$ cat src/rtl/mem_stage.sv
// mem_stage: LC-3b memory-access stage controller (EX/MEM -> MEM/WB).
// Decodes the EX/MEM opcode, runs the data-memory handshake for word/byte
// loads and stores, the LDI/STI indirect forms and the TRAP vector fetch,
// and produces the MDR value plus a pipeline stall.
// Optional feature macro: MEM_STAGE_STALL_CNT_EN adds the stall_count output.
module mem_stage (
  input  logic        clk,
  input  logic        reset,
  input  logic        valid_in,
  input  logic [3:0]  opcode,
  input  logic [15:0] alu_in,
  input  logic [15:0] src_data,
  output logic [15:0] dmem_address,
  output logic [15:0] dmem_wdata,
  output logic        dmem_read,
  output logic        dmem_write,
  output logic [1:0]  dmem_byte_enable,
  input  logic [15:0] dmem_rdata,
  input  logic        dmem_resp,
  output logic [15:0] mdr_out,
`ifdef MEM_STAGE_STALL_CNT_EN
  output logic [15:0] stall_count,
`endif
  output logic        stall
);

  typedef enum logic [1:0] {
    IDLE   = 2'd0,
    PTR    = 2'd1,
    ACCESS = 2'd2,
    DONE   = 2'd3
  } state_t;

  localparam logic [3:0] OP_LDB  = 4'b0010;
  localparam logic [3:0] OP_STB  = 4'b0011;
  localparam logic [3:0] OP_LDR  = 4'b0110;
  localparam logic [3:0] OP_STR  = 4'b0111;
  localparam logic [3:0] OP_LDI  = 4'b1010;
  localparam logic [3:0] OP_STI  = 4'b1011;
  localparam logic [3:0] OP_TRAP = 4'b1111;

  state_t      state_q, state_d;
  logic [15:0] mdr_q, mdr_d;
  logic [15:0] ptr_q, ptr_d;
  logic        is_load_s, is_store_s, is_trap_s, is_ind_s, is_byte_s;
  logic        mem_op_s;

  // Pick the addressed byte of a word and sign-extend it to 16 bits.
  function automatic logic [15:0] sext_byte(input logic [15:0] word, input logic hi);
    logic [7:0] b;
    b = hi ? word[15:8] : word[7:0];
    return {{8{b[7]}}, b};
  endfunction

  // Decode the EX/MEM opcode into its memory-access class.
  always_comb begin
    is_load_s  = 1'b0;
    is_store_s = 1'b0;
    is_trap_s  = 1'b0;
    is_ind_s   = 1'b0;
    is_byte_s  = 1'b0;
    case (opcode)
      OP_LDB:  begin is_load_s  = 1'b1; is_byte_s = 1'b1; end
      OP_LDR:  is_load_s = 1'b1;
      OP_LDI:  begin is_load_s  = 1'b1; is_ind_s  = 1'b1; end
      OP_STB:  begin is_store_s = 1'b1; is_byte_s = 1'b1; end
      OP_STR:  is_store_s = 1'b1;
      OP_STI:  begin is_store_s = 1'b1; is_ind_s  = 1'b1; end
      OP_TRAP: is_trap_s = 1'b1;
      default: is_load_s = 1'b0;
    endcase
    mem_op_s = valid_in & (is_load_s | is_store_s | is_trap_s);
  end

  // Next state, indirect pointer capture and MDR capture on the final response.
  // Losing the live memory op mid-access drops back to IDLE without a result.
  always_comb begin
    state_d = state_q;
    ptr_d   = ptr_q;
    mdr_d   = mdr_q;
    case (state_q)
      IDLE: begin
        if (mem_op_s) begin
          state_d = is_ind_s ? PTR : ACCESS;
        end else begin
          state_d = IDLE;
        end
      end
      PTR: begin
        if (!mem_op_s) begin
          state_d = IDLE;
        end else if (dmem_resp) begin
          ptr_d   = dmem_rdata;
          state_d = ACCESS;
        end else begin
          state_d = PTR;
        end
      end
      ACCESS: begin
        if (!mem_op_s) begin
          state_d = IDLE;
        end else if (dmem_resp) begin
          if (is_load_s | is_trap_s) begin
            mdr_d = is_byte_s ? sext_byte(dmem_rdata, alu_in[0]) : dmem_rdata;
          end else begin
            mdr_d = mdr_q;
          end
          state_d = DONE;
        end else begin
          state_d = ACCESS;
        end
      end
      DONE:    state_d = IDLE;
      default: state_d = IDLE;
    endcase
  end

  // Memory request drive, combinational from state and the held EX/MEM inputs.
  always_comb begin
    dmem_read        = 1'b0;
    dmem_write       = 1'b0;
    dmem_address     = 16'h0000;
    dmem_wdata       = 16'h0000;
    dmem_byte_enable = 2'b00;
    if (mem_op_s && (state_q == PTR)) begin
      dmem_read        = 1'b1;
      dmem_address     = {alu_in[15:1], 1'b0};
      dmem_byte_enable = 2'b11;
    end else if (mem_op_s && (state_q == ACCESS)) begin
      dmem_read  = is_load_s | is_trap_s;
      dmem_write = is_store_s;
      if (is_byte_s) begin
        dmem_address     = alu_in;
        dmem_byte_enable = alu_in[0] ? 2'b10 : 2'b01;
        dmem_wdata       = {src_data[7:0], src_data[7:0]};
      end else begin
        dmem_address     = is_ind_s ? {ptr_q[15:1], 1'b0} : {alu_in[15:1], 1'b0};
        dmem_byte_enable = 2'b11;
        dmem_wdata       = src_data;
      end
    end else begin
      dmem_read  = 1'b0;
      dmem_write = 1'b0;
    end
  end

  // State, pointer and MDR registers with synchronous reset.
  always_ff @(posedge clk) begin
    if (reset) begin
      state_q <= IDLE;
      ptr_q   <= 16'h0000;
      mdr_q   <= 16'h0000;
    end else begin
      state_q <= state_d;
      ptr_q   <= ptr_d;
      mdr_q   <= mdr_d;
    end
  end

  assign stall   = mem_op_s & (state_q != DONE);
  assign mdr_out = mdr_q;

`ifdef MEM_STAGE_STALL_CNT_EN
  logic [15:0] stall_cnt_q, stall_cnt_d;

  // Stall-cycle counter increment; wraps from 0xFFFF to 0x0000.
  always_comb begin
    if (stall) begin
      stall_cnt_d = stall_cnt_q + 16'd1;
    end else begin
      stall_cnt_d = stall_cnt_q;
    end
  end

  // Stall-cycle counter register, cleared by reset.
  always_ff @(posedge clk) begin
    if (reset) begin
      stall_cnt_q <= 16'h0000;
    end else begin
      stall_cnt_q <= stall_cnt_d;
    end
  end

  assign stall_count = stall_cnt_q;
`endif

endmodule
$ cat config.mk
export PLATFORM = ihp-sg13g2
export DESIGN_NAME = mem_stage
export DESIGN_NICKNAME = d
export VERILOG_FILES = /design/src/rtl/mem_stage.sv
export SDC_FILE = /design/constraint.sdc
export NUM_CORES = 1
export LEC_CHECK = 0
export BUFFER_PORTS_ARGS = -buffer_cell sg13g2_buf_2
export CORE_UTILIZATION = 50
export CTS_BUF_LIST = sg13g2_buf_8
export CTS_CLUSTER_SIZE = 6
export DETAILED_ROUTE_END_ITERATION = 8
export GPL_TIMING_DRIVEN = 0
export HOLD_SLACK_MARGIN = 0.02
export MAX_ROUTING_LAYER = Metal4
export PLACE_DENSITY = 0.78
export SLEW_MARGIN = 30
export SYNTH_ARGS = -nofsm -noshare
export SYNTH_HDL_FRONTEND = slang
export SYNTH_SLANG_ARGS = --single-unit
$ cat constraint.sdc
create_clock -name clk -period 1.4 [get_ports clk]
set_input_delay 0.28 -clock clk [delete_from_list [all_inputs] [get_ports clk]]
set_output_delay 0.28 -clock clk [all_outputs]
set_load 0.03 [all_outputs]
==> flow_summary.yaml, run 1 <==
routing:
  route.metal4.wl_um: 486
  wire_per_inst_um: 26.4
  wl_metal2_um: 7070
  initialDrtViolationCount: 268
  routed_wl_um: 13500
  drc: 0
  first_pass_iters: 6
  detail-route-antenna-nets: 0
  vias: 3027
  wl_metal3_um: 5940
  viasPerCell: 5.92
grt:
  grt_pass1_vias: 2918
  antenna_found_initial: 0
  grt_max_degree: 9
  grt_usage_pct: 14.4
  grt.overflow.total: 0
  grt_pass1_wl_um: 19000
min_path:
  min_path_cells: 2
  hp-start: "mdr_out[1]$_SDFFE_PP0P_"
  whs_endpoint: "mdr_out[1]$_SDFFE_PP0P_"
  holdCritPathClass: "register to register"
cells_and_area:
  layout-drive-gt1-share_pct: 37.6
  fillers: 342
  instances_no_fill: 511
  synthToLayoutAreaGrowth_pct: 53.4
  fin_area_um2: 6820
  antenna_cells: 0
  nets: 562
  final_core_util_pct: 80.4
power_and_ir_drop:
  clkPwrFrac_pct: 32.1
  power-per-cell-area_nw_per_um2: 350
  netSwitchingPower_uw: 455
  swShare_pct: 19.1
  pwr-share-seq_pct: 53.9
  comb_power_share_pct: 14.0
  power_leakage_nw: 167
  intPower_mw: 1.93
  irDropWorstVdd_uv: 6390
critical_path:
  r2r_end: "ptr_q[13]$_SDFFE_PP0P_"
  cp.required_ps: 1120
  start_kind: "input pin"
  reg2reg_slack_ps: 110
  r2r_cells: 9
  rr_startpoint: "state_q[0]$_SDFF_PP0_"
  path_cells: "buf_16 -> nand3b_1 -> buf_8 -> buf_4 -> mux2_1 -> a22oi_1 -> nor2_1 -> buf_2"
  path_class: "input pin to output port"
  slowest_stage: "buf_2"
  worst-path-buf-inv: 4
  endpoint_kind: "output port"
  cp_top_family: "buffers and inverters"
  crit_fanout: 7
  arrival_ps: 1140
  slowest_delay_ps: 150
status:
  status: "finished with violations"
  violations: "negative setup slack"
timing:
  tightest_slew_ps: 247
  relSlewSlack_pct: 90.1
  setup_viol: 5
  period_share_pct: 101
  hold_violations: 0
  drv_fanout: 0
  slew_viol_final: 0
  max_freq_ghz: 0.705
  rsz0062_at_grt: "true"
  fin_crit_ps: 1420
  setup_ws_ps: -19.4
  finClkSkew_ps: 0.674
clocking:
  cts_root_buffer: "buf_8"
  clkTransAtPathRegs_ps: 30
  cts_tree: "done"
  hold_buffers: 0
  clockBufferDepth: 2
  clk_latency_ps: 170
  cts.sinks: 33
  cts_buffers: 9
  h-tree-depth: 3
synthesis:
  netlist_instances: 308
  synth_top_area_cell: "dfrbpq_1"
  yosys_register_bits: 33
  yosys-top-cells-count: "nand2_1 (49), a21oi_1 (45), dfrbpq_1 (33)"
  synth.most_common_cell: "nand2_1"
  yosysWarnings: 1
  synthFlopType: "dfrbpq_1"
  synth_top_area_share_pct: 36.4
  postSynthAreaPerCell_um2: 14.4
  synthTopCellsByArea: "dfrbpq_1 (36%), a21oi_1 (9.2%), nand2_1 (8.0%)"
  seq_area_frac_synth_pct: 36.4
  synth_area_um2: 4450
  synth.distinct_cells: 32
floorplanning:
  coreArea_um2: 8490
  pin_count: 109
  start_util_pct: 52.4
  num_rows: 24
  dieArea_um2: 16700
  die_w_um: 129
  die-height_um: 129
  taps: 0
placement:
  gp_congestion: 0.625
  dp.cells: 473
  preCtsSetupSlack_ps: -443
  io_buffers: 106
  dpl_cell_area_um2: 5840
  hpwl_um: 10200
run:
  maxCapViolCount: 0
[kinds of logic (layout without fill, tap and decap cells)]
family / Yosys count / in the layout / synth area share [%]
other: 1 / 33 / 0.163
DFF: 33 / 33 / 36.4
AOI/OAI and AO/OA: 87 / 87 / 20.2
muxes: 17 / 17 / 6.94
and+or+nand+nor: 129 / 129 / 27.7
buffers and inverters: 41 / 212 / 8.57
[power by group through the flow]
stage | Combinational, mW | Clock [mW] | Sequential, mW
2_1_floorplan | 0.143 | 0 | 1.30
3_3_place_gp | 0.241 | 0 | 1.30
3_5_place_dp | 0.261 | 0 | 1.30
4_1_cts | 0.302 | 0.770 | 1.29
5_1_grt | 0.357 | 0.815 | 1.29
6_report | 0.334 | 0.765 | 1.29
[repair_timing]
| action | 4_1_cts | 5_1_grt |
|---|---|---|
| resized for setup | 53 | 38 |
| endpoints found under the setup margin | 44 | 35 |
| pin swaps | 8 | 11 |
| setup buffers | 12 | 12 |
[cell type report]
class | count | area (um2) | area share [%]
inverters | 11 | 59.9 | 0.877
multi-input cells | 233 | 2520 | 36.9
repair buffers | 157 | 1740 | 25.5
tie cells | 33 | 240 | 3.51
clock buffers | 9 | 212 | 3.11
flip-flops and latches | 33 | 1620 | 23.7
plain buffers | 28 | 392 | 5.74
clock inverters | 7 | 38.1 | 0.558
[cells in the final DEF, fill, tap and decap left out, types with 16 or more instances in the layout]
cell type | netlist | final
buf_2 | 11 | 117
nand2_1 | 49 | 47
buf_1 | 10 | 35
a21oi_1 | 45 | 35
tiehi | 1 | 33
dfrbpq_1 | 33 | 31
buf_8 | 2 | 26
nor2_1 | 21 | 19
inv_1 | 11 | 18
mux2_1 | 17 | 17
a22oi_1 | 16 | 16
[worst reg2reg max path: stages, from the launching register on]
cell and delay [ps]:
dfrbpq_2 210, nor2b_2 150, buf_1 90, buf_1 80, and4_1 160, buf_2 120, buf_8 90, buf_2 120
nand2_1 70, a21oi_1 70
[state kept, by name, summed over array words and instances (netlist names)]
register	cells
state_q	2
mdr_out	16
ptr_q	15
[worst max path at each step]
stage               startpoint               end  slack, ps  cells past startpoint
floorplan            opcode[3]  dmem_address[10]         80                      7
global placement     opcode[2]    dmem_wdata[13]        -70                      7
detailed placement   opcode[3]         dmem_read       -440                     11
CTS                  opcode[3]         dmem_read        -10                     10
global route         opcode[2]  dmem_address[10]        -80                      9
finish               opcode[2]   dmem_address[5]        -20                      8
[through the flow]
| step | hold WS, ps | total power, mW | TNS [ps] |
|---|---|---|---|
| after floorplan | 277 | 1.44 | 0 |
| after global placement | 280 | 1.54 | -749 |
| after detailed placement | 283 | 1.56 | -9180 |
| after CTS | 287 | 2.36 | -12.6 |
| after global routing | 293 | 2.46 | -1190 |
| final | 288 | 2.39 | -65.8 |
[layer usage]
metal,global-route usage [%],up-vias,share of wire (%)
Metal5,-,-,0
Metal4,0.114,0,3.6
Metal3,16.1,108,44
Metal2,26.6,1440,52
Metal1,-,1479,-
Note: power is estimated with default switching activity, not from simulation.
==> run 2: changes to the inputs <==
--- a/config.mk
+++ b/config.mk
@@ -5,6 +5,7 @@
 export SDC_FILE = /design/constraint.sdc
 export NUM_CORES = 1
 export LEC_CHECK = 0
+export ABC_AREA = 1
 export BUFFER_PORTS_ARGS = -buffer_cell sg13g2_buf_2
 export CORE_UTILIZATION = 50
 export CTS_BUF_LIST = sg13g2_buf_8
@@ -13,7 +14,7 @@
 export GPL_TIMING_DRIVEN = 0
 export HOLD_SLACK_MARGIN = 0.02
 export MAX_ROUTING_LAYER = Metal4
-export PLACE_DENSITY = 0.78
+export PLACE_DENSITY = 0.79
 export SLEW_MARGIN = 30
 export SYNTH_ARGS = -nofsm -noshare
 export SYNTH_HDL_FRONTEND = slang
==> run 2 against run 1 <==
The flow still finishes with violations (negative setup slack). Combinational power down 16%. Sequential share of layout area up 0.89 points. Global-route usage down 0.76 points. Highest routed layer unchanged. Sequential cell count unchanged. Register-to-register slack about the same. Core utilization up 2.5 points. Synthesized cell count up 13%. First-iteration DRC count down 18%. Largest power group unchanged. Via count down 4.6%. Maximum frequency down 5.2%.
==> flow_summary.yaml, run 2 <==
min_path:
  min_path_cells: 2
  holdCritPathClass: "input pin to register"
timing:
  finClkSkew_ps: 2.90
  rsz0062_at_grt: "true"
  hold_violations: 0
  period_share_pct: 107
  tightest_slew_ps: 207
  holdWs_ps: 245
  drv_fanout: 0
  setup_ws_ps: -97.2
  setup_viol: 26
  slew_viol_final: 0
  relSlewSlack_pct: 91.7
  fin_crit_ps: 1500
  max_freq_ghz: 0.668
critical_path:
  path_cells: "buf_16 -> nand2_2 -> nand2_2 -> nand2_2 -> nand3_1 -> inv_2 -> nand2_2 -> buf_1 -> buf_2 -> nor2_1 -> buf_2"
  cp.required_ps: 1120
  arrival_ps: 1220
  path_class: "input pin to output port"
  worst-path-buf-inv: 5
  endpoint_kind: "output port"
  slowest_stage: "buf_2"
  path_depth: 11
  critPathMostFrequentCell: "nand2_2"
  start_kind: "input pin"
  cp_top_family: "buffers and inverters"
  slowest_delay_ps: 140
  r2r_cells: 11
  crit_fanout: 8
synthesis:
  yosysWarnings: 1
  yosys-top-cells-count: "nor2_1 (63), a21oi_1 (48), nand2_1 (42)"
  synth_top_area_share_pct: 38.6
  synth.most_common_cell: "nor2_1"
  postSynthAreaPerCell_um2: 12.0
  synthTopCellsByArea: "dfrbpq_1 (39%), nor2_1 (11%), a21oi_1 (10%)"
  synthFlopType: "dfrbpq_1"
  synth.distinct_cells: 21
  netlist_instances: 348
  synth_top_area_cell: "dfrbpq_1"
  seq_area_frac_synth_pct: 38.6
  yosys_register_bits: 33
  synth_area_um2: 4190
placement:
  io_buffers: 108
  gp_congestion: 0.591
  hpwl_um: 8920
  dpl_cell_area_um2: 5570
cells_and_area:
  fin_area_um2: 6570
  layout-drive-gt1-share_pct: 31.9
  nets: 603
  fillers: 331
  layout_common_cells: "buf_2 (104), nor2_1 (55), a21oi_1 (47), buf_1 (46), inv_1 (44)"
  final_common_cell: "buf_2"
  antenna_cells: 0
  largest_reg_flops: 16
  synthToLayoutAreaGrowth_pct: 56.9
routing:
  wire_per_inst_um: 21.9
  initialDrtViolationCount: 220
  routed_wl_um: 12100
  detail-route-antenna-nets: 0
  vias: 2888
  viasPerCell: 5.23
  first_pass_iters: 5
  drc: 0
grt:
  antenna_found_initial: 0
  grt_pass1_vias: 2785
  grt_max_degree: 9
  grt_usage_pct: 13.7
  grt.overflow.total: 0
  grt_pass1_wl_um: 17400
floorplanning:
  pin_count: 109
  coreArea_um2: 7930
  die-height_um: 127
  dieArea_um2: 16000
  num_rows: 23
  die_w_um: 127
  taps: 0
  start_util_pct: 52.8
clocking:
  cts_tree: "done"
  cts.sinks: 33
  cts_root_buffer: "buf_8"
  clk_latency_ps: 170
  clkTransAtPathRegs_ps: 30
  hold_buffers: 0
  cts_buffers: 9
  h-tree-depth: 3
  clockBufferDepth: 2
power_and_ir_drop:
  irDropWorstVdd_uv: 9840
  power-per-cell-area_nw_per_um2: 353
  power_leakage_nw: 142
status:
  status: "finished with violations"
  violations: "negative setup slack"
run:
  maxCapViolCount: 0
[run 2: cell count changes after synthesis, moves of 9 or more]
cell	change
o21ai_1	+23
nand2b_2	+9
a22oi_1	-15
and3_1	-9
nor2_1	+42
inv_1	+29
nand3_1	+17
buf_2	-10
nor4_2	-9
buf_1	+10
mux2_1	-17
nor2b_1	+16
[run 2: layout make-up]
type                       instances  area [um2]  share of cell area [%]
multi-input combinational        252        2250                    34.2
tie                               33         240                    3.65
inverter                          40         227                    3.45
clock buffer                       9         212                    3.23
timing repair buffer             157        1770                    27.0
clock inverter                     7        38.1                   0.580
buffer                            21         218                    3.31
sequential                        33        1620                    24.6
[run 2: routing by layer]
metal	share of wire (%)	wire length (um)	vias to the layer above	track usage (%)
Metal5	0	0	-	-
Metal4	7.0	852	0	0.416
Metal3	36	4380	141	13.1
Metal2	57	6880	1250	27.6
Metal1	-	-	1497	-
[run 2: final timing paths]
kind | from | to | slack [ps]
max reg2reg | state_q[0]$_SDFF_PP0_ | mdr_out[5]$_SDFFE_PP0P_ | 100
min reg2reg | ptr_q[6]$_SDFFE_PP0P_ | ptr_q[6]$_SDFFE_PP0P_ | 290
max | opcode[3] | dmem_wdata[12] | -100
min | reset | state_q[1]$_SDFF_PP0_ | 240
[run 2: repair_timing]
item                                    4_1_cts  5_1_grt
endpoints found under the hold margin         0        0
gates resized for setup                      58       30
endpoints found under the setup margin       43       44
pin swaps                                     7       10
setup buffers                                13       16
[run 2: power breakdown]
group | switching [mW] | internal [mW] | total [mW]
logic | 0.151 | 0.130 | 0.281
registers | 0.00266 | 1.29 | 1.29
clock network | 0.267 | 0.486 | 0.753
total | 0.421 | 1.90 | 2.32
[run 2: per-stage QoR]
stage	instances	total power, mW	worst slack [ps]	setup TNS (ps)	utilization (%)
after floorplan	380	1.42	1.05	0	-
after global placement	488	1.51	-275	-7050	68.3
after detailed placement	510	1.52	-466	-12530	70.3
after CTS	539	2.31	-79.4	-1330	78.7
after global routing	552	2.40	-178	-3180	82.9
final	552	2.32	-97.2	-1310	82.9
[run 2: cells by family after synthesis]
kind of cell	Yosys count	synth area share [%]
buf+inv	62	9.23
simple gates	170	34.0
compound gates	82	18.0
flops	33	38.6
other cells	1	0.173
==> run 3: changes to the inputs <==
--- a/config.mk
+++ b/config.mk
@@ -5,8 +5,8 @@
 export SDC_FILE = /design/constraint.sdc
 export NUM_CORES = 1
 export LEC_CHECK = 0
-export ABC_AREA = 1
 export BUFFER_PORTS_ARGS = -buffer_cell sg13g2_buf_2
+export CORE_MARGIN = 20
 export CORE_UTILIZATION = 50
 export CTS_BUF_LIST = sg13g2_buf_8
 export CTS_CLUSTER_SIZE = 6
@@ -14,7 +14,7 @@
 export GPL_TIMING_DRIVEN = 0
 export HOLD_SLACK_MARGIN = 0.02
 export MAX_ROUTING_LAYER = Metal4
-export PLACE_DENSITY = 0.79
+export PLACE_DENSITY = 0.78
 export SLEW_MARGIN = 30
 export SYNTH_ARGS = -nofsm -noshare
 export SYNTH_HDL_FRONTEND = slang
==> run 3 against run 2 <==
The flow still finishes with violations (negative setup slack). Sequential power hardly changed. Cell area grew 5.8%. Non-clock buffer count grew 6. Worst setup slack better by 43 ps. Critical endpoint is now dmem_wdata[13]. Largest cell class unchanged. Highest routed layer unchanged.
==> flow_summary.yaml, run 3 (synthesis gave the netlist of run 1 again) <==
status:
  status: "finished with violations"
  violations: "negative setup slack"
timing:
  setup_viol: 14
  relSlewSlack_pct: 90.3
  fin_crit_ps: 1450
  drv_fanout: 0
  rsz0062_at_grt: "true"
  max_freq_ghz: 0.688
  finClkSkew_ps: 3.41
  hold_violations: 0
  holdWs_ps: 276
  slew_viol_final: 0
  setup_ws_ps: -53.9
  tightest_slew_ps: 244
  period_share_pct: 104
min_path:
  holdCritPathClass: "input pin to register"
  hp-start: "reset"
  whs_endpoint: "mdr_out[0]$_SDFFE_PP0P_"
  min_path_cells: 2
cells_and_area:
  largest_reg_flops: 16
  fillers: 349
  antenna_cells: 0
  final_core_util_pct: 81.4
  layout_common_cells: "buf_2 (106), nand2_1 (47), a21oi_1 (36), buf_8 (34), buf_1 (34)"
  layout-drive-gt1-share_pct: 37.8
  synthToLayoutAreaGrowth_pct: 56.3
  nets: 561
  fin_area_um2: 6950
  final_common_cell: "buf_2"
critical_path:
  endpoint_kind: "output port"
  rr_startpoint: "state_q[1]$_SDFF_PP0_"
  r2r_end: "ptr_q[14]$_SDFFE_PP0P_"
  crit_fanout: 8
  path_class: "register to output port"
  r2r_cells: 10
  start_kind: "register"
  worstSetupStartpoint: "state_q[1]$_SDFF_PP0_"
  cp.required_ps: 1120
  arrival_ps: 1170
  reg2reg_slack_ps: 90
power_and_ir_drop:
  comb_power_share_pct: 14.3
  clkPwrFrac_pct: 32.1
  power-per-cell-area_nw_per_um2: 345
  irDropWorstVdd_uv: 9540
  intPower_mw: 1.94
  netSwitchingPower_uw: 458
  swShare_pct: 19.1
  power_leakage_nw: 162
  pwr-share-seq_pct: 53.6
  total_power_mw: 2.40
routing:
  routed_wl_um: 14100
  vias: 3025
  initialDrtViolationCount: 148
  first_pass_iters: 4
  detail-route-antenna-nets: 0
  viasPerCell: 5.93
  drc: 0
  wire_per_inst_um: 27.6
clocking:
  cts_buffers: 9
  hold_buffers: 0
  clk_latency_ps: 170
  cts_root_buffer: "buf_8"
  clkTransAtPathRegs_ps: 30
  cts.sinks: 33
  h-tree-depth: 3
  cts_tree: "done"
  clockBufferDepth: 2
floorplanning:
  dieArea_um2: 18000
  num_rows: 24
  die-height_um: 134
  coreArea_um2: 8530
  die_w_um: 134
  pin_count: 109
  start_util_pct: 52.1
  taps: 0
grt:
  grt_usage_pct: 13.7
  grt_pass1_wl_um: 19400
  grt_max_degree: 9
  grt_pass1_vias: 2851
  antenna_found_initial: 0
  grt.overflow.total: 0
placement:
  hpwl_um: 10400
  io_buffers: 106
  dpl_cell_area_um2: 5840
  gp_congestion: 0.658
run:
  maxCapViolCount: 0
-- run 3: cell count changes in the layout (fill, tap and decap cells not counted), sizes merged, moves of 8 or more --
cell,delta
nor2b,-15
mux2,+17
nor4,+11
o21ai,-23
nand2b,-14
and3,+9
and2,+8
a22oi,+15
inv,-29
nand3,-17
nor2,-41
-- run 3: cell type report --
cell class	instances	area (um2)	share of cell area, %
Sequential cell	33	1620	23.3
Multi-Input combinational cell	233	2520	36.3
Tie cell	33	240	3.45
Inverter	11	59.9	0.861
Clock buffer	9	212	3.05
Buffer	28	423	6.08
Timing Repair Buffer	156	1840	26.4
Clock inverter	7	38.1	0.548
-- run 3: how the worst max path moves through the flow --
stage | cells past startpoint | end | slack (ps)
floorplan | 7 | dmem_address[10] | 80
global placement | 7 | dmem_wdata[13] | -60
detailed placement | 11 | dmem_read | -420
CTS | 10 | dmem_address[7] | -40
global route | 8 | dmem_wdata[13] | -130
finish | 8 | dmem_wdata[13] | -50
-- run 3: worst max-delay path, cell delays in order, from the launching register on --
cell and delay, ps:
dfrbpq_2 210, nor2b_1 140, buf_2 120, buf_8 80
nand3_1 70, buf_2 110, buf_8 100, a21oi_2 80
buf_8 100
-- run 3: timing repair --
item                                    4_1_cts  5_1_grt
resized for setup                            56       53
cloned                                        0        0
hold endpoints to repair                      0        0
endpoints found under the setup margin       44       32
setup buffers                                14       10
pin swaps                                     6       16
-- run 3: power groups by stage --
stage	Combinational [mW]	Sequential, mW	Clock, mW
2_1_floorplan	0.143	1.30	0
3_3_place_gp	0.242	1.30	0
3_5_place_dp	0.261	1.30	0
4_1_cts	0.305	1.29	0.770
5_1_grt	0.365	1.29	0.808
6_report	0.343	1.29	0.769
-- run 3: metal layers --
| layer | share of wire [%] | vias to the layer above | GRT usage (%) | routed length, um |
|---|---|---|---|---|
| Metal2 | 51 | 1410 | 25.1 | 7170 |
| Metal1 | - | 1478 | - | - |
| Metal3 | 43 | 137 | 15.2 | 6080 |
| Metal5 | 0 | - | - | 0 |
| Metal4 | 6.0 | 0 | 0.212 | 844 |
-- run 3: through the flow --
step / worst slack, ps / std cells / TNS, ps
6_report: -53.9 / 510 / -464
5_1_grt: -130 / 510 / -1850
4_1_cts: -43.8 / 502 / -154
3_5_place_dp: -420 / 473 / -9670
3_3_place_gp: -60.5 / 446 / -737
2_1_floorplan: 81.1 / 340 / 0
